<file path="src/rtl/mmio_bus_arbiter_pkg.sv">
// Package mmio_arb_pkg: shared types and constants for the MMIO bus arbiter.
//   state_t      : arbiter FSM states (IDLE, ISSUE, RESP)
//   MMIO_ADDR_W  : default MMIO address width
//   MMIO_DATA_W  : default MMIO data width
//   grant_w()    : width of a master index for a given master count
package mmio_arb_pkg;

  localparam int unsigned MMIO_ADDR_W = 21;
  localparam int unsigned MMIO_DATA_W = 32;

  // Legacy state encodings kept as named constants; the enum reuses them.
  localparam logic [1:0] ST_IDLE  = 2'd0;
  localparam logic [1:0] ST_ISSUE = 2'd1;
  localparam logic [1:0] ST_RESP  = 2'd2;

  typedef enum logic [1:0] {
    IDLE  = ST_IDLE,
    ISSUE = ST_ISSUE,
    RESP  = ST_RESP
  } state_t;

  function automatic int unsigned grant_w(input int unsigned n);
    return (n > 1) ? $clog2(n) : 1;
  endfunction

endpackage

</file>
<file path="src/rtl/mmio_bus_arbiter_if.sv">
// Interface mmio_bus_arbiter_if: requester-side handshake of the MMIO arbiter.
//   m_req    : per-master request, held until that master's ack
//   m_write  : per-master direction (1 = write)
//   m_addr   : per-master address
//   m_wdata  : per-master write data
//   m_ack    : one-cycle completion pulse to the granted master
//   m_rdata  : shared read data, valid in the ack cycle
// Modports: master (requester view), slave (arbiter view).
interface mmio_bus_arbiter_if
  import mmio_arb_pkg::*;
#(
  parameter int unsigned NUM_MASTERS = 2,
  parameter int unsigned ADDR_W      = MMIO_ADDR_W,
  parameter int unsigned DATA_W      = MMIO_DATA_W
);

  logic [NUM_MASTERS-1:0]             m_req;
  logic [NUM_MASTERS-1:0]             m_write;
  logic [NUM_MASTERS-1:0][ADDR_W-1:0] m_addr;
  logic [NUM_MASTERS-1:0][DATA_W-1:0] m_wdata;
  logic [NUM_MASTERS-1:0]             m_ack;
  logic [DATA_W-1:0]                  m_rdata;

  modport master (
    output m_req, m_write, m_addr, m_wdata,
    input  m_ack, m_rdata
  );

  modport slave (
    input  m_req, m_write, m_addr, m_wdata,
    output m_ack, m_rdata
  );

endinterface

</file>
<file path="src/rtl/mmio_bus_arbiter_rr_pick.sv">
// mmio_rr_pick: combinational requester picker for the MMIO arbiter.
//   req_i   : request vector
//   last_i  : index of the last granted master
//   valid_o : any request present
//   idx_o   : chosen master index
// Default: rotating priority starting at last_i+1 with wrap-around.
// MMIO_ARB_FIXED_PRIO_EN: fixed priority, lowest index wins; last_i ignored.
module mmio_rr_pick
  import mmio_arb_pkg::*;
#(
  parameter int unsigned N     = 2,
  parameter int unsigned IDX_W = grant_w(N)
) (
  input  logic [N-1:0]     req_i,
  input  logic [IDX_W-1:0] last_i,
  output logic             valid_o,
  output logic [IDX_W-1:0] idx_o
);

  logic [31:0] cand;

`ifdef MMIO_ARB_FIXED_PRIO_EN
  logic unused_last;
  assign unused_last = ^last_i;

  // Scan from highest to lowest index so the lowest requester is assigned last.
  always_comb begin
    valid_o = |req_i;
    idx_o   = '0;
    cand    = '0;
    for (int unsigned k = N; k > 0; k--) begin
      cand = k - 1;
      if (req_i[cand[IDX_W-1:0]]) idx_o = cand[IDX_W-1:0];
    end
  end
`else
  // Scan from lowest to highest priority so the nearest requester after
  // last_i is assigned last and therefore wins.
  always_comb begin
    valid_o = |req_i;
    idx_o   = '0;
    cand    = '0;
    for (int unsigned k = N; k > 0; k--) begin
      cand = (32'(last_i) + k) % N;
      if (req_i[cand[IDX_W-1:0]]) idx_o = cand[IDX_W-1:0];
    end
  end
`endif

endmodule

</file>
<file path="src/rtl/mmio_bus_arbiter.sv">
// mmio_bus_arbiter: shares one MMIO bus between NUM_MASTERS requesters,
// one transaction per grant, fixed IDLE -> ISSUE -> RESP sequence.
//   clk, reset_n        : clock, asynchronous active-low reset
//   mif (slave modport) : per-master req/write/addr/wdata in, ack/rdata out
//   mmio_cs/read/write  : bus chip select and strobes (ISSUE only)
//   mmio_addr/write_data: registered bus address and write data
//   mmio_read_data      : bus read data, captured at the end of ISSUE
//   busy                : high in ISSUE and RESP
//   grant_id            : current or last granted master
// Option macro: MMIO_ARB_FIXED_PRIO_EN selects fixed priority in the picker.
module mmio_bus_arbiter
  import mmio_arb_pkg::*;
#(
  parameter  int unsigned NUM_MASTERS = 2,
  parameter  int unsigned ADDR_W      = MMIO_ADDR_W,
  parameter  int unsigned DATA_W      = MMIO_DATA_W,
  localparam int unsigned GW          = grant_w(NUM_MASTERS)
) (
  input  logic                 clk,
  input  logic                 reset_n,
  mmio_bus_arbiter_if.slave    mif,
  output logic                 mmio_cs,
  output logic                 mmio_read,
  output logic                 mmio_write,
  output logic [ADDR_W-1:0]    mmio_addr,
  output logic [DATA_W-1:0]    mmio_write_data,
  input  logic [DATA_W-1:0]    mmio_read_data,
  output logic                 busy,
  output logic [GW-1:0]        grant_id
);

  state_t            state_q, state_d;
  logic [GW-1:0]     last_q, last_d;
  logic [GW-1:0]     gid_q, gid_d;
  logic              wr_q, wr_d;
  logic [ADDR_W-1:0] addr_q, addr_d;
  logic [DATA_W-1:0] wdata_q, wdata_d;
  logic [DATA_W-1:0] rdata_q, rdata_d;

  logic              pick_valid;
  logic [GW-1:0]     pick_idx;

  mmio_rr_pick #(
    .N     (NUM_MASTERS),
    .IDX_W (GW)
  ) u_pick (
    .req_i   (mif.m_req),
    .last_i  (last_q),
    .valid_o (pick_valid),
    .idx_o   (pick_idx)
  );

  // Request fields are latched at grant time, so a master dropping its
  // request after being granted cannot disturb the transaction, and the
  // bus address/data only change when a new ISSUE begins.
  always_comb begin
    state_d = state_q;
    last_d  = last_q;
    gid_d   = gid_q;
    wr_d    = wr_q;
    addr_d  = addr_q;
    wdata_d = wdata_q;
    rdata_d = rdata_q;
    case (state_q)
      IDLE: begin
        if (pick_valid) begin
          gid_d   = pick_idx;
          last_d  = pick_idx;
          wr_d    = mif.m_write[pick_idx];
          addr_d  = mif.m_addr[pick_idx];
          wdata_d = mif.m_wdata[pick_idx];
          state_d = ISSUE;
        end
      end
      ISSUE: begin
        if (!wr_q) rdata_d = mmio_read_data;
        state_d = RESP;
      end
      RESP:    state_d = IDLE;
      default: state_d = IDLE;
    endcase
  end

  always_ff @(posedge clk or negedge reset_n) begin
    if (!reset_n) begin
      state_q <= IDLE;
      last_q  <= GW'(NUM_MASTERS - 1);
      gid_q   <= '0;
      wr_q    <= 1'b0;
      addr_q  <= '0;
      wdata_q <= '0;
      rdata_q <= '0;
    end else begin
      state_q <= state_d;
      last_q  <= last_d;
      gid_q   <= gid_d;
      wr_q    <= wr_d;
      addr_q  <= addr_d;
      wdata_q <= wdata_d;
      rdata_q <= rdata_d;
    end
  end

  // Strobes decode straight from the state register so an async reset
  // removes them without waiting for a clock.
  assign mmio_cs         = (state_q == ISSUE);
  assign mmio_read       = mmio_cs & ~wr_q;
  assign mmio_write      = mmio_cs &  wr_q;
  assign mmio_addr       = addr_q;
  assign mmio_write_data = wdata_q;
  assign busy            = (state_q != IDLE);
  assign grant_id        = gid_q;
  assign mif.m_rdata     = rdata_q;

  always_comb begin
    mif.m_ack = '0;
    if (state_q == RESP) mif.m_ack[gid_q] = 1'b1;
  end

endmodule
</file>
<file path="src/flat_wrapper.sv">
// flat-port wrapper written by rule: the top's interface ports become plain ports
module mmio_bus_arbiter_flat import mmio_arb_pkg::*;
#(
  parameter  int unsigned NUM_MASTERS = 2,
  parameter  int unsigned ADDR_W      = MMIO_ADDR_W,
  parameter  int unsigned DATA_W      = MMIO_DATA_W,
  localparam int unsigned GW          = grant_w(NUM_MASTERS)
)
  (clk, reset_n, mmio_cs, mmio_read, mmio_write, mmio_addr, mmio_write_data, mmio_read_data, busy, grant_id, mif_m_req, mif_m_write, mif_m_addr, mif_m_wdata, mif_m_ack, mif_m_rdata);
  mmio_bus_arbiter_if #(.NUM_MASTERS(NUM_MASTERS), .ADDR_W(ADDR_W), .DATA_W(DATA_W)) mif_i ();
  input  logic clk;
  input  logic reset_n;
  output logic mmio_cs;
  output logic mmio_read;
  output logic mmio_write;
  output logic [ADDR_W-1:0] mmio_addr;
  output logic [DATA_W-1:0] mmio_write_data;
  input  logic [DATA_W-1:0] mmio_read_data;
  output logic busy;
  output logic [GW-1:0] grant_id;
  input wire logic [$bits(mif_i.m_req)-1:0] mif_m_req;
  input wire logic [$bits(mif_i.m_write)-1:0] mif_m_write;
  input wire logic [$bits(mif_i.m_addr)-1:0] mif_m_addr;
  input wire logic [$bits(mif_i.m_wdata)-1:0] mif_m_wdata;
  output wire logic [$bits(mif_i.m_ack)-1:0] mif_m_ack;
  output wire logic [$bits(mif_i.m_rdata)-1:0] mif_m_rdata;
  assign mif_i.m_req = mif_m_req;
  assign mif_i.m_write = mif_m_write;
  assign mif_i.m_addr = mif_m_addr;
  assign mif_i.m_wdata = mif_m_wdata;
  assign mif_m_ack = mif_i.m_ack;
  assign mif_m_rdata = mif_i.m_rdata;
  mmio_bus_arbiter #(.NUM_MASTERS(NUM_MASTERS), .ADDR_W(ADDR_W), .DATA_W(DATA_W)) u_core (.clk(clk), .reset_n(reset_n), .mif(mif_i), .mmio_cs(mmio_cs), .mmio_read(mmio_read), .mmio_write(mmio_write), .mmio_addr(mmio_addr), .mmio_write_data(mmio_write_data), .mmio_read_data(mmio_read_data), .busy(busy), .grant_id(grant_id));
endmodule
</file>
<file path="config.mk">
export PLATFORM = ihp-sg13g2
export DESIGN_NAME = mmio_bus_arbiter_flat
export DESIGN_NICKNAME = d
export VERILOG_FILES = /design/src/rtl/mmio_bus_arbiter_pkg.sv /design/src/rtl/mmio_bus_arbiter_if.sv /design/src/rtl/mmio_bus_arbiter_rr_pick.sv /design/src/rtl/mmio_bus_arbiter.sv /design/src/flat_wrapper.sv
export SDC_FILE = /design/constraint.sdc
export NUM_CORES = 1
export LEC_CHECK = 0
export BUFFER_PORTS_ARGS = -buffer_cell sg13g2_buf_2
export CORE_ASPECT_RATIO = 0.75
export CORE_UTILIZATION = 35
export DETAILED_ROUTE_END_ITERATION = 7
export PLACE_DENSITY_LB_ADDON = 0.05
export SLEW_MARGIN = 10
export SYNTH_ARGS = -nofsm -noshare
export SYNTH_HDL_FRONTEND = slang
export SYNTH_SLANG_ARGS = --single-unit
</file>
<file path="constraint.sdc">
create_clock -name clk -period 1.9 [get_ports clk]
set_clock_uncertainty 0.2 [all_clocks]
set_input_delay 0.19 -clock clk [delete_from_list [all_inputs] [get_ports clk]]
set_output_delay 0.19 -clock clk [all_outputs]
set_load 0.1 [all_outputs]
</file>
==> impl_metrics.env <==
export IMPL_dp_cells=684
export IMPL_clk_path_buf_depth=2
export IMPL_drv_slew=0
export IMPL_grt_pass1_vias=5309
export IMPL_place_worst_setup_slack_ps=412.3
export IMPL_wl_metal2_um=12660
export IMPL_whs_ps=60.60
export IMPL_syn_area_per_cell_um2=19.28
export IMPL_die_h_um=165.0
export IMPL_crit_required_ps=1880
export IMPL_rows=34
export IMPL_critPathCaptureType="register"
export IMPL_synth_top_cell_by_area="dfrbpq_1"
export IMPL_detail_route_antenna_nets=0
export IMPL_hold_path_class="in2reg"
export IMPL_ys_types=19
export IMPL_ys_seq_area_share_pct=55.91
export IMPL_syn_inst=409
export IMPL_setup_viol=0
export IMPL_worstPathArrival_ps=1740
export IMPL_dpl_cell_area_um2=10190
export IMPL_final_hold_violation_count=0
export IMPL_stdcell_count=849
export IMPL_fin_util_pct=59.91
export IMPL_fmax_mhz=567.1
export IMPL_violations="max-fanout violations"
export IMPL_insertion_delay_ps=290
export IMPL_drt_wl_total_um=24320
export IMPL_period_minus_slack_ps=1763
export IMPL_cts_tree="done"
export IMPL_drc_errors=0
export IMPL_syn_area_um2=7885
export IMPL_grt_max_degree=17
export IMPL_ys_top_cells_by_count="nand4_1 (108), dfrbpq_1 (90), nand3_1 (56), o21ai_1 (56), mux2_1 (32)"
export IMPL_tightest_slew_ps=300.3
export IMPL_powerDensity_nw_per_um2=960.0
export IMPL_fin_area_um2=13310
export IMPL_initial_core_util_pct=35.51
export IMPL_post_synth_top_area_fraction_pct=55.91
export IMPL_drt_iter0_markers=370
export IMPL_synth_top_cells_by_area="dfrbpq_1 (56%), nand4_1 (15%), mux2_1 (7.4%)"
export IMPL_fp_dieW_um=208.3
export IMPL_ys_seq_elements=90
export IMPL_total_power_mw=12.77
export IMPL_wl_metal3_um=11040
export IMPL_routedWlPerCell_um=28.64
export IMPL_die_area_um2=34370
export IMPL_wl_metal4_um=614
export IMPL_numClockSinks=90
export IMPL_fanout_violations=1
export IMPL_yosysMostFrequentCell="nand4_1"
export IMPL_antenna_found_initial=0
export IMPL_ir_drop_v=0.006390
export IMPL_num_io_pins=236
export IMPL_syn_nets=553
export IMPL_p_leak_nw=681.2
export IMPL_rsz0062_at_grt="no"
export IMPL_post_route_cells_drive_above_1_share_pct=32.63
export IMPL_coreArea_um2=22210
export IMPL_path_max_fanout=8
export IMPL_vias=4960
export IMPL_diodes=0
export IMPL_layout_setup_ws_ps=136.7
export IMPL_final_nets=989
export IMPL_grt_usage_pct=9.302
export IMPL_cap_violations=0
export IMPL_nWellTaps=0
export IMPL_place_hpwl_um=18740
export IMPL_grt_pass1_wl_um=36340
export IMPL_vias_per_cell=5.842
export IMPL_cts_root_buf="buf_8"
export IMPL_grt_ovfl_total=0
export IMPL_ys_warnings_count=1
export IMPL_outcome="complete, but fails checks"
export IMPL_path_clk_slew_ps=30
export IMPL_path_class="reg2reg"
export IMPL_first_pass_iters=4
export IMPL_worst_setup_path_start_kind="register"
export IMPL_gp_congestion=0.5951
export IMPL_synth_main_ff_cell="dfrbpq_1"
export IMPL_htreeDepth=4
export IMPL_finalCritPeriodShare_pct=92.80
export IMPL_slew_headroom_pct=88.03
export IMPL_timing_setup_tns_ps=0
export IMPL_syn_to_final_growth_pct=68.73
export IMPL_port_buffers=235
export IMPL_numCtsBuffers=17
## timing repair
action | in CTS | in global routing
setup endpoints to repair | 0 | 14
setup buffers | 0 | 0
hold buffers | 142 | 0
resized for setup | 0 | 7
endpoints found under the hold margin | 88 | 0
## worst max-delay path: stages, from the launching register on
cell,delay (ps)
dfrbpq_1,210
nor2_2,140
buf_2,160
buf_1,170
buf_2,170
nand4_1,160
nand3_1,80
dlygate4sd3_1,370
## worst paths after layout
path,depth (start not counted),from,slack [ps],endpoint
worst max-delay path,7,u_core.state_q[0],140,u_core.mmio_write_data[29]
worst min-delay path,4,mif_m_req[1],60,u_core.grant_id
worst min register to register,1,u_core.state_q[1],90,u_core.state_q[1]
min in group asynchronous,2,reset_n,320,u_core.mif.m_rdata[8]
max in group asynchronous,4,reset_n,660,u_core.mmio_write_data[31]
worst max register to register,7,u_core.state_q[0],140,u_core.mmio_write_data[29]
## report_power, final
part | switching, mW | internal [mW]
sequential | 0.341 | 3.86
clock | 0.591 | 1.27
combinational | 4.51 | 2.21
total | 5.44 | 7.33
## flip-flops by register name, indices dropped and copies added, names as in the netlist
signal,cells
u_core.wr_q,1
u_core.mif.m_rdata,32
u_core.state_q,2
u_core.mmio_write_data,32
u_core.last_q,1
u_core.grant_id,1
u_core.mmio_addr,21
## kinds of logic after synthesis
logic type             Yosys count  share of synthesized area [%]
AND/OR/NAND/NOR                175                          22.66
flip-flops                      90                          55.91
AO/OA/AOI/OAI                   56                          6.443
buffers and inverters           56                          7.616
multiplexers                    32                          7.363
## layout make-up
type / count / area, um^2
clock buffers: 17 / 749.3
clock inverters: 6 / 32.66
fillers: 1157 / 8903
inverters: 4 / 23.59
multi-input cells: 263 / 2876
flip-flops and latches: 90 / 4409
repair buffers: 469 / 5215
## metal layers
layer | part of all wire (%) | GRT usage (%)
Metal4 | 2.5 | 0
Metal5 | 0 | 0
Metal2 | 52 | 22.70
Metal3 | 45 | 15.28
## layout by cell type (no fill, tap or decap), drive strengths merged
cell type and n:
nand4 108, nand3 56, nand2b 1, o21ai 56, inv 10, dfrbpq 90
nor3 2, and2 1, nor2 3, buf 344, nor2b 3, mux2 32
nand2 1, dlygate4sd3 142
Power figures use the tool's default switching activity.
